**src/rtl/multicycle_ctrl.sv**
```systemverilog
// Multi-cycle control FSM for the RV32I-subset core.
// It steps the shared datapath through FETCH, DECODE, EXEC, MEM and WB.
// It drives the immediate-select, ALU and mux controls and every write strobe.
// It counts retired instructions and halts on an unsupported instruction.
// Control outputs are decoded from the state, the class captured in DECODE,
// instr, Zero and mem_ready, so strobes drop at once when rst_n falls.
module multicycle_ctrl #(
  parameter int CNT_W = 16
) (
  input  logic             clk,
  input  logic             rst_n,
  input  logic [31:0]      instr,
  input  logic             Zero,
  input  logic             mem_ready,
  output logic             IRWrite,
  output logic             PCWrite,
  output logic             PCsrc,
  output logic [1:0]       ImmSrc,
  output logic             ALUsrc,
  output logic [2:0]       ALUctrl,
  output logic             MemWrite,
  output logic             RegWrite,
  output logic             ResultSrc,
  output logic             illegal,
  output logic [CNT_W-1:0] retired
);

  typedef enum logic [2:0] {
    S_IDLE   = 3'd0,
    S_FETCH  = 3'd1,
    S_DECODE = 3'd2,
    S_EXEC   = 3'd3,
    S_MEM    = 3'd4,
    S_WB     = 3'd5,
    S_HALT   = 3'd6
  } state_t;

  typedef enum logic [2:0] {
    C_NONE  = 3'd0,
    C_ALUI  = 3'd1,
    C_ALUR  = 3'd2,
    C_LOAD  = 3'd3,
    C_STORE = 3'd4,
    C_BR    = 3'd5
  } iclass_t;

  state_t            state_r;
  iclass_t           class_r;
  iclass_t           decode_s;
  logic              illegal_r;
  logic [CNT_W-1:0]  retired_r;
  logic              unused_s;

  // The register-number fields are consumed by the datapath, not by this block.
  assign unused_s = ^{instr[24:15], instr[11:7]};

  // Map an instruction word onto one of the supported classes (C_NONE if unsupported).
  function automatic iclass_t classify(input logic [31:0] ins);
    iclass_t c;
    c = C_NONE;
    case (ins[6:0])
      7'b0010011: if (ins[14:12] == 3'b000) c = C_ALUI; else c = C_NONE;
      7'b0110011: begin
        if ((ins[14:12] == 3'b000) &&
            ((ins[31:25] == 7'b0000000) || (ins[31:25] == 7'b0100000))) c = C_ALUR;
        else c = C_NONE;
      end
      7'b0000011: if (ins[14:12] == 3'b010) c = C_LOAD; else c = C_NONE;
      7'b0100011: if (ins[14:12] == 3'b010) c = C_STORE; else c = C_NONE;
      7'b1100011: begin
        if ((ins[14:12] == 3'b000) || (ins[14:12] == 3'b001)) c = C_BR;
        else c = C_NONE;
      end
      default: c = C_NONE;
    endcase
    return c;
  endfunction

  assign decode_s = classify(instr);
  assign illegal  = illegal_r;
  assign retired  = retired_r;

  // Decode the per-cycle datapath controls from state, class, instr, Zero and mem_ready.
  always_comb begin
    IRWrite   = 1'b0;
    PCWrite   = 1'b0;
    PCsrc     = 1'b0;
    ImmSrc    = 2'b00;
    ALUsrc    = 1'b0;
    ALUctrl   = 3'b000;
    MemWrite  = 1'b0;
    RegWrite  = 1'b0;
    ResultSrc = 1'b0;
    case (state_r)
      S_FETCH: begin
        if (mem_ready) IRWrite = 1'b1;
        else IRWrite = 1'b0;
      end
      S_EXEC: begin
        case (class_r)
          C_BR: begin
            ALUctrl = 3'b001;
            ImmSrc  = 2'b01;
            PCWrite = 1'b1;
            // funct3[0] distinguishes bne from beq
            if (instr[12]) PCsrc = ~Zero;
            else PCsrc = Zero;
          end
          C_ALUI: ALUsrc = 1'b1;
          C_ALUR: begin
            if (instr[30]) ALUctrl = 3'b001;
            else ALUctrl = 3'b000;
          end
          C_LOAD:  ALUsrc = 1'b1;
          C_STORE: begin
            ALUsrc = 1'b1;
            ImmSrc = 2'b10;
          end
          default: ALUsrc = 1'b0;
        endcase
      end
      S_MEM: begin
        // keep the address computation stable while memory is busy
        ALUsrc = 1'b1;
        if (class_r == C_STORE) ImmSrc = 2'b10;
        else ImmSrc = 2'b00;
        if (mem_ready && (class_r == C_STORE)) begin
          MemWrite = 1'b1;
          PCWrite  = 1'b1;
        end else begin
          MemWrite = 1'b0;
          PCWrite  = 1'b0;
        end
      end
      S_WB: begin
        RegWrite = 1'b1;
        PCWrite  = 1'b1;
        if (class_r == C_LOAD) ResultSrc = 1'b1;
        else ResultSrc = 1'b0;
      end
      default: IRWrite = 1'b0;
    endcase
  end

  // Advance the FSM, capture the decoded class, track illegal and count retirements.
  always_ff @(posedge clk or negedge rst_n) begin
    if (!rst_n) begin
      state_r   <= S_IDLE;
      class_r   <= C_NONE;
      illegal_r <= 1'b0;
      retired_r <= '0;
    end else begin
      if (PCWrite) retired_r <= retired_r + CNT_W'(1);
      else retired_r <= retired_r;
      case (state_r)
        S_IDLE:  state_r <= S_FETCH;
        S_FETCH: begin
          if (mem_ready) state_r <= S_DECODE;
          else state_r <= S_FETCH;
        end
        S_DECODE: begin
          class_r <= decode_s;
          if (decode_s == C_NONE) begin
            state_r   <= S_HALT;
            illegal_r <= 1'b1;
          end else begin
            state_r <= S_EXEC;
          end
        end
        S_EXEC: begin
          case (class_r)
            C_BR:            state_r <= S_FETCH;
            C_ALUI, C_ALUR:  state_r <= S_WB;
            C_LOAD, C_STORE: state_r <= S_MEM;
            default: begin
              state_r   <= S_HALT;
              illegal_r <= 1'b1;
            end
          endcase
        end
        S_MEM: begin
          if (!mem_ready) state_r <= S_MEM;
          else if (class_r == C_LOAD) state_r <= S_WB;
          else state_r <= S_FETCH;
        end
        S_WB:   state_r <= S_FETCH;
        S_HALT: state_r <= S_HALT;
        default: begin
          state_r   <= S_HALT;
          illegal_r <= 1'b1;
        end
      endcase
    end
  end

endmodule

```
**config.mk**
```make
export PLATFORM = asap7
export DESIGN_NAME = multicycle_ctrl
export DESIGN_NICKNAME = d
export VERILOG_FILES = /design/src/rtl/multicycle_ctrl.sv
export SDC_FILE = /design/constraint.sdc
export NUM_CORES = 1
export LEC_CHECK = 0
export BUFFER_PORTS_ARGS = -buffer_cell BUFx2_ASAP7_75t_R
export CORE_ASPECT_RATIO = 2
export CORE_MARGIN = 0.75
export CORE_UTILIZATION = 50
export CORNER = WC
export DETAILED_ROUTE_END_ITERATION = 8
export PLACE_DENSITY = 0.81
export SYNTH_ARGS = -nofsm -noshare
export SYNTH_HDL_FRONTEND = slang
export SYNTH_SLANG_ARGS = --single-unit
```
**constraint.sdc**
```tcl
# times in ps, capacitances in fF
create_clock -name clk -period 596 [get_ports clk]
set_clock_uncertainty 15 [all_clocks]
set_input_delay 29.8 -clock clk [delete_from_list [all_inputs] [get_ports clk]]
set_output_delay 29.8 -clock clk [all_outputs]
set_load 10 [all_outputs]
```
==> results by group, run 1 <==
Logic synthesis
  • Async SR Flop Fraction: 100%
  • Mean Syn Cell Area: 0.135 um^2
  • Area of the mapped netlist: 21.8 um^2
  • Synth cell types: 33
  • Synthesized flop and latch total: 23
  • Ys flop type: DFFASRHQNx1
  • Sequential-to-total area share from yosys stat: 40.1%
  • Synth Instances: 161
  • Yosys warns: 1

Critical path
  • CP arrival: 570 ps
  • Worst path required time: 625 ps
  • Element type at the critical path end: flop
  • Worst Path Max Fanout: 7
  • FF-to-FF setup slack: 55 ps
  • R2R Path Start: state_r[2]
  • Reg-to-reg critical path endpoint: retired[13]
  • R2R cell count: 6
  • Worst Setup EP: retired[13]
  • CP Launch Type: flop
  • CP Launch Point: state_r[2]
  • Worst setup path class: reg -> reg

STA
  • Worst-Margin Slew: 153 ps
  • Fin crit period: 541 ps
  • Max-slew violation count: 0
  • Final Hold Fails: 0
  • Hold WS: 0.352 ps
  • Fin Setup TNS: 0 ps
  • RSZ-0062 raised after global routing: no
  • Max Clk Rate: 1850 MHz
  • Slew HR: 52.0%
  • Final setup vio count: 0
  • Tcrit/Tclk final: 90.8%

Final layout
  • Filler cells: 253
  • Share of cells above drive strength 1: 38.5%
  • Fin area: 28.1 um^2
  • Final Core Density: 65.8%
  • Most frequent cells in the layout: BUFx2 (57), INVx1 (29), DFFASRHQNx1 (23), TIEHIx1 (23), AO21x1 (13)
  • Total area of sequential cells: 8.72 um^2
  • Commonest non-fill, non-tap cell in the layout: BUFx2
  • N_diodes: 0
  • Area of the multi-input gates: 10.5 um^2
  • Final nets: 271
  • Final Non-Filler Cells: 302
  • P&R area growth vs syn: 28.9%

Route
  • Final WL: 403 um
  • First-pass DRT Iterations: 3
  • Vias/cell: 5.34
  • # DRC: 0
  • Routed M4 length: 32 um
  • Initial drt markers: 44
  • ANT nets after route: 0
  • M2 wire length: 119 um
  • Vias post-DR: 1613
  • Wire length on M3: 234 um
  • Top layer in use: M5
  • Drt wl/cell: 1.33 um

Placed design
  • Routability congestion estimate: 0.559
  • Placement Cell Area: 27.4 um^2
  • Detailed placement HPWL: 342 um
  • Placed insts: 295
  • PortBufs: 47

Die
  • Number of cell rows: 34
  • Full die area: 66.8 um^2
  • Starting Density: 51.1%
  • Width of the die: 6.17 um
  • Die H: 10.8 um
  • Core footprint: 42.6 um^2
  • IO Pins: 65

GRT
  • Largest net degree at the start of global routing: 24
  • First-pass GRT wire length: 676 um
  • Aggregate global routing overflow: 0
  • Tot GR Track Use: 7.92%
  • Number of global-route vias before repair: 1622

Clock tree
  • Clock tree buffer depth: 2
  • CTS root buf: BUFx2
  • Worst-Skew Late Latency: 71 ps
  • Clk sink count: 23
  • CTS tree: built
  • CTS Buf Count: 3
  • Worst-path clk slew: 59 ps
  • Htree depth: 1

Outcome
  • Outcome: complete, no violations

Flow run
  • Max-Cap Viols: 0

Power
  • Static Leakage: 290 nW
  • Peak supply drop: 2980 uV
  • Cell Pwr Density: 5760 mW/mm^2

Worst hold path
  • Hold Crit Class: in -> async
[repair_timing]
action                                  in CTS  in global routing
hold buffers                                 2                  1
resized for setup                            0                  0
endpoints found under the hold margin       23                  1
setup buffers                                0                  0
endpoints found under the setup margin       0                  0
[layout make-up]
cell class	instances	area share, %
flip-flops and latches	23	31.1
inverters	31	4.94
tie cells	25	3.90
repair buffers	54	14.0
well taps	68	7.06
multi-input cells	97	37.5
clock buffers	4	1.51
[registers in the layout, summed over array words and instances (netlist names)]
register / count
class_r: 3
illegal: 1
retired: 16
state_r: 3
[power by group]
group	leakage [nW]	total, W	switching (W)	internal [W]
registers	54.1	0.0000493	0.00000953	0.0000397
logic	228	0.0000924	0.0000594	0.0000328
clock network	7.07	0.0000200	0.0000104	0.00000958
total	290	0.000162	0.0000793	0.0000821
[worst max-delay path: stages, from the launching register on]
cell	delay, ps
DFFASRHQNx1	125
INVx1	58
AND4x1	63
AOI211x1	55
OR4x1	100
OR4x1	75
XNOR2x1	21
[synth_stat cells (3+ instances only)]
cell type	instances	area, um^2
AO21x1	13	1.14
AOI21x1	3	0.350
OR5x1	3	0.350
OA21x2	5	0.510
OR4x1	8	0.816
XNOR2x1	3	0.525
NOR2x1	9	0.787
AND3x1	7	0.612
XNOR2x2	9	1.44
DFFASRHQNx1	23	8.72
INVx1	29	1.27
AND2x2	6	0.525
OR3x1	12	1.05
AND4x1	3	0.306
NAND2x1	3	0.262
[worst min path at each step]
| stage | to |
|---|---|
| global route | retired[13] |
| global placement | retired[13] |
| floorplan | class_r[0] |
| finish | retired[13] |
| detailed placement | retired[13] |
| CTS | state_r[2] |
[stage by stage]
stage	setup WS, ps	power [W]
detailed placement	61.4	0.000142
CTS	52.6	0.000162
floorplan	27.5	0.000131
finish	55.0	0.000162
global route	37.0	0.000168
global placement	61.8	0.000142
[routing by layer]
layer | vias up | track usage (%)
M1 | 647 | -
M2 | 849 | 14.3
M3 | 98 | 18.3
M4 | 19 | 2.15
M5 | 0 | 3.11
M6 | 0 | 0
M7 | - | 0
[cells by family after synthesis]
family	count (synthesis)	share of synthesized area, %
other cells	2	0.402
compound gates	26	12.7
xor+xnor	13	9.78
buf+inv	39	11.2
flops	23	40.1
simple gates	58	25.9
Power figures use the tool's default switching activity.
==> run 2, diff against run 1 <==
- ABC_AREA: not set -> 1
- CORE_UTILIZATION: 50 -> 52
- CTS_CLUSTER_SIZE: not set -> 25
- PLACE_DENSITY: 0.81 -> 0.82
==> results by group, run 2 <==
Outcome
  • Outcome: complete, no violations

Logic synthesis
  • Synth top area cells: DFFASRHQNx1 (34%), NOR2x1 (8.6%), INVx1 (6.5%)
  • Synth cell types: 30
  • Ys flop type: DFFASRHQNx1
  • Post-synth top cells: INVx1 (38), NOR2x1 (25), DFFASRHQNx1 (23), NAND2x1 (18), AO21x1 (10)
  • Area of the mapped netlist: 25.5 um^2
  • Share of Yosys cell area claimed by the top area cell type: 34.2%
  • Yosys warns: 1
  • Most numerous cell in the Yosys netlist: INVx1
  • Sequential-to-total area share from yosys stat: 34.2%
  • Async SR Flop Fraction: 100%
  • Synth area leader: DFFASRHQNx1
  • Mean Syn Cell Area: 0.128 um^2
  • Synth Instances: 199
  • Synthesized flop and latch total: 23

Route
  • Drt wl/cell: 1.25 um
  • ANT nets after route: 0
  • # DRC: 0
  • Initial drt markers: 40
  • Final WL: 428 um
  • First-pass DRT Iterations: 2
  • Vias post-DR: 1706
  • Vias/cell: 4.97

Placed design
  • Setup WS pre-CTS: 117 ps
  • PortBufs: 47
  • Placement Cell Area: 31.7 um^2
  • Routability congestion estimate: 0.504
  • Detailed placement HPWL: 385 um

Critical path
  • R2R cell count: 7
  • CP arrival: 482 ps
  • Worst path required time: 551 ps
  • Worst setup path class: reg -> out
  • Element type at the critical path end: output pin
  • Worst Path Max Fanout: 7
  • CP Cell Sequence: INVx4, NOR2x2, NAND2x2, OAI21x1, NOR2x2, INVx6, BUFx2
  • FF-to-FF setup slack: 109 ps
  • Critical Path Max Stage Delay: 146 ps
  • Cell mode on critical path: NOR2x2
  • CP Launch Type: flop
  • CP bufs+invs: 3
  • Crit path max-delay cell type: DFFASRHQNx1
  • Crit. path cell count: 7
  • CP top delay family: flip-flops

STA
  • Fin crit period: 526 ps
  • RSZ-0062 raised after global routing: no
  • Max Clk Rate: 1900 MHz
  • Max-slew violation count: 0
  • Fin Setup TNS: 0 ps
  • Worst-Margin Slew: 155 ps
  • Final setup margin: 69.7 ps
  • Hold WS: 1.62 ps
  • Tcrit/Tclk final: 88.3%
  • Final Hold Fails: 0
  • Final setup vio count: 0
  • Slew HR: 51.4%

GRT
  • Number of global-route vias before repair: 1859
  • Tot GR Track Use: 7.69%
  • First-pass GRT wire length: 744 um
  • Aggregate global routing overflow: 0
  • Largest net degree at the start of global routing: 24

Die
  • Starting Density: 53.4%
  • Number of cell rows: 36
  • Die H: 11.4 um
  • Width of the die: 6.45 um
  • Core footprint: 47.8 um^2
  • Full die area: 73.5 um^2
  • IO Pins: 65

Clock tree
  • Worst-path clk slew: 54 ps
  • Clock tree buffer depth: 2
  • Post-CTS Setup Inserts: 0
  • CTS root buf: BUFx2
  • Htree depth: 1
  • CTS Buf Count: 3
  • Clk sink count: 23
  • Hold buffer count at cts: 2
  • CTS tree: built
  • PostCTS Resize Cnt: 0
  • Worst-Skew Late Latency: 71 ps

Final layout
  • Most frequent cells in the layout: BUFx2 (53), INVx1 (38), NOR2x1 (25), DFFASRHQNx1 (23), TIEHIx1 (23)
  • Fin area: 32.2 um^2
  • N_diodes: 0
  • P&R area growth vs syn: 26.2%
  • Share of cells above drive strength 1: 35.1%
  • Final nets: 308
  • Filler cells: 260
  • Commonest non-fill, non-tap cell in the layout: BUFx2
  • Max FFs per register: 16

Flow run
  • Max-Cap Viols: 0

Power
  • Static Leakage: 333 nW
  • Cell Pwr Density: 5470 mW/mm^2
  • Total power: 0.000176 W
  • Peak supply drop: 3060 uV

Worst hold path
  • Hold Crit Class: in -> async
==> run 2: power breakdown <==
part	internal (W)	leakage, nW	switching, W
Sequential	0.0000427	56.3	0.0000129
Clock	0.00000533	3.77	0.00000995
Combinational	0.0000346	273	0.0000700
Total	0.0000827	333	0.0000928
==> run 2: layer usage <==
| layer | vias up | wire [um] | GRT usage [%] |
|---|---|---|---|
| M3 | 76 | 257 | 19.2 |
| M7 | - | 0 | 0 |
| M1 | 717 | - | - |
| M5 | 0 | 13 | 2.67 |
| M6 | 0 | 0 | 0 |
| M2 | 900 | 119 | 11.8 |
| M4 | 13 | 38 | 2.87 |
==> run 2: cell families after synthesis <==
logic type / count (synthesis) / synth area share [%]
and+or+nand+nor: 85 / 37.4
buffers and inverters: 49 / 9.84
AOI/OAI and AO/OA: 32 / 13.1
DFF: 23 / 34.2
xor gates and xnor gates: 8 / 5.15
other: 2 / 0.343
==> run 2: final cells by class <==
type,count,area [um^2],area share [%]
Sequential cell,23,8.72,27.1
Timing Repair Buffer,49,3.57,11.1
Tap cell,72,2.10,6.53
Clock buffer,4,0.292,0.907
Inverter,45,2.22,6.89
Tie cell,25,1.09,3.40
Multi-Input combinational cell,125,14.2,44.1
==> run 2: worst register-to-register path, stage delays in order (launching register included) <==
cell         delay, ps
DFFASRHQNx1        146
INVx4               38
NOR2x2              31
NAND2x2             33
OAI21x1             33
OAI21x1             61
NOR3x2              48
XOR2x2              58
==> run 2: metrics by stage <==
step	cells	utilization (%)
finish	343	67.3
detailed placement	337	66.4
floorplan	222	-
CTS	343	67.3
global route	343	67.3
global placement	337	66.4
==> run 2: worst paths after layout <==
kind / start / endpoint
setup / recovery: state_r[1] / PCWrite
hold / removal: rst_n / retired[6]
setup reg to reg: state_r[1] / retired[13]
hold reg to reg: illegal / illegal
max in group asynchronous: rst_n / class_r[0]
min in group clk: mem_ready / state_r[2]
==> run 3, diff against run 2 <==
- RECOVER_POWER: not set -> 100
==> results by group, run 3 (synthesized netlist as in run 2, its figures left out) <==
Clock tree
  • CTS Buf Count: 3
  • Htree depth: 1
  • Clock tree buffer depth: 2
  • CTS root buf: BUFx2
  • CTS tree: built
  • Worst-Skew Late Latency: 71 ps
  • Clk sink count: 23
  • PostCTS Resize Cnt: 0
  • Worst-path clk slew: 54 ps

Power
  • Switching Fraction: 52.1%
  • Clk pwr share: 9.0%
  • Int Power: 0.0000817 W
  • Psw: 0.0000891 W
  • Peak supply drop: 3040 uV
  • Static Leakage: 323 nW
  • Seq pwr share: 32.1%
  • Total power: 0.000171 W
  • Logic pwr share: 59.0%
  • Cell Pwr Density: 5440 mW/mm^2

Route
  • First-pass DRT Iterations: 3
  • Vias/cell: 5.01
  • Wire length on M3: 258 um
  • Drt wl/cell: 1.26 um
  • Routed M4 length: 40 um
  • Vias post-DR: 1718
  • Final WL: 431 um
  • ANT nets after route: 0
  • Initial drt markers: 37
  • # DRC: 0
  • M2 wire length: 118 um

Die
  • Number of cell rows: 36
  • Starting Density: 53.4%
  • Die H: 11.4 um
  • Full die area: 73.5 um^2
  • Width of the die: 6.45 um
  • Core footprint: 47.8 um^2
  • IO Pins: 65

GRT
  • Aggregate global routing overflow: 0
  • Number of global-route vias before repair: 1859
  • Largest net degree at the start of global routing: 24
  • First-pass GRT wire length: 744 um
  • Tot GR Track Use: 7.69%

Placed design
  • PortBufs: 47
  • Detailed placement HPWL: 385 um
  • Setup WS pre-CTS: 117 ps
  • Routability congestion estimate: 0.504

STA
  • RSZ-0062 raised after global routing: no
  • Final setup margin: 62.9 ps
  • Max-slew violation count: 0
  • Slew HR: 50.9%
  • Tcrit/Tclk final: 89.5%
  • Hold WS: 1.13 ps
  • Fin crit period: 533 ps
  • Final setup vio count: 0
  • Worst-Margin Slew: 157 ps
  • Final Hold Fails: 0
  • Max Clk Rate: 1880 MHz
  • Fin Setup TNS: 0 ps

Flow run
  • Max-Cap Viols: 0

Final layout
  • Most frequent cells in the layout: BUFx2 (53), INVx1 (41), NOR2x1 (27), DFFASRHQNx1 (23), TIEHIx1 (23)
  • Max FFs per register: 16
  • Share of cells above drive strength 1: 31.0%
  • P&R area growth vs syn: 23.4%
  • N_diodes: 0
  • Filler cells: 267
  • Final nets: 308
  • Commonest non-fill, non-tap cell in the layout: BUFx2

Critical path
  • R2R cell count: 8
  • CP bufs+invs: 3
  • CP Cell Sequence: INVx4, NOR2x1, NAND2x1, OAI21x1, NOR2x2, INVx6, BUFx2
  • Worst setup path class: reg -> out
  • Element type at the critical path end: output pin
  • Worst path required time: 551 ps
  • Critical Path Max Stage Delay: 146 ps
  • CP Launch Type: flop
  • CP arrival: 488 ps
  • Crit. path cell count: 7
  • Crit path max-delay cell type: DFFASRHQNx1
  • CP top delay family: flip-flops
  • Worst Path Max Fanout: 7

Outcome
  • Outcome: complete, no violations

Worst hold path
  • Hold Crit Class: in -> async
[run 3: cell types whose count changed in the layout (fill, tap and decap cells not counted), moves of 2 or more]
cell,before,now
INVx2,3,0
NAND2x2,4,0
NOR2x1,25,27
NOR2x2,4,2
INVx1,38,41
NAND2x1,18,22
[run 3: through the flow]
step	instances	utilization [%]	instance area, um^2
floorplan	222	-	26.5
global placement	337	66.4	31.7
detailed placement	337	66.4	31.7
CTS	343	67.3	32.2
global route	343	65.8	31.4
finish	343	65.8	31.4
[run 3: worst paths after layout]
kind                       slack [ps]          end  startpoint
max in group asynchronous         520   retired[2]       rst_n
hold reg to reg                    67      illegal     illegal
min in group clk                    4   state_r[2]   mem_ready
setup / recovery                   63      PCWrite  state_r[1]
hold / removal                      1   retired[6]       rst_n
setup reg to reg                  101  retired[14]  state_r[1]
[run 3: power by group through the flow]
stage	Sequential, W	Clock, W	Combinational [W]
2_1_floorplan	0.0000557	0	0.0000894
3_3_place_gp	0.0000564	0	0.000104
3_5_place_dp	0.0000567	0	0.000105
4_1_cts	0.0000556	0.0000159	0.000106
5_1_grt	0.0000557	0.0000166	0.000105
6_report	0.0000549	0.0000153	0.000101
[run 3: timing repair]
| item | in CTS | in global routing |
|---|---|---|
| setup endpoints to repair | 0 | 0 |
| setup buffers | 0 | 0 |
| hold endpoints to repair | 23 | 0 |
| hold buffers | 2 | 0 |
[run 3: layer usage]
| layer | up-vias | track usage (%) | part of all wire [%] |
|---|---|---|---|
| M7 | - | 0 | 0 |
| M6 | 0 | 0 | 0 |
| M5 | 0 | 2.67 | 3.0 |
| M4 | 13 | 2.87 | 9.3 |
| M3 | 81 | 19.2 | 60 |
| M2 | 905 | 11.8 | 27 |
| M1 | 719 | - | - |
[run 3: layout make-up]
type | count | area, um^2 | area share, %
Clock buffer | 4 | 0.292 | 0.927
Inverter | 45 | 2.17 | 6.91
Multi-Input combinational cell | 125 | 13.5 | 42.9
Sequential cell | 23 | 8.72 | 27.7
Tap cell | 72 | 2.10 | 6.68
Tie cell | 25 | 1.09 | 3.48
Timing Repair Buffer | 49 | 3.57 | 11.4
[run 3: worst reg2reg max path, stage by stage (launching register included)]
cell and delay, ps:
DFFASRHQNx1 146, INVx4 30, NOR2x1 34, NAND2x1 45, OAI21x1 38, OAI21x1 60
NOR3x2 45, AND2x2 45, NOR2x2 15
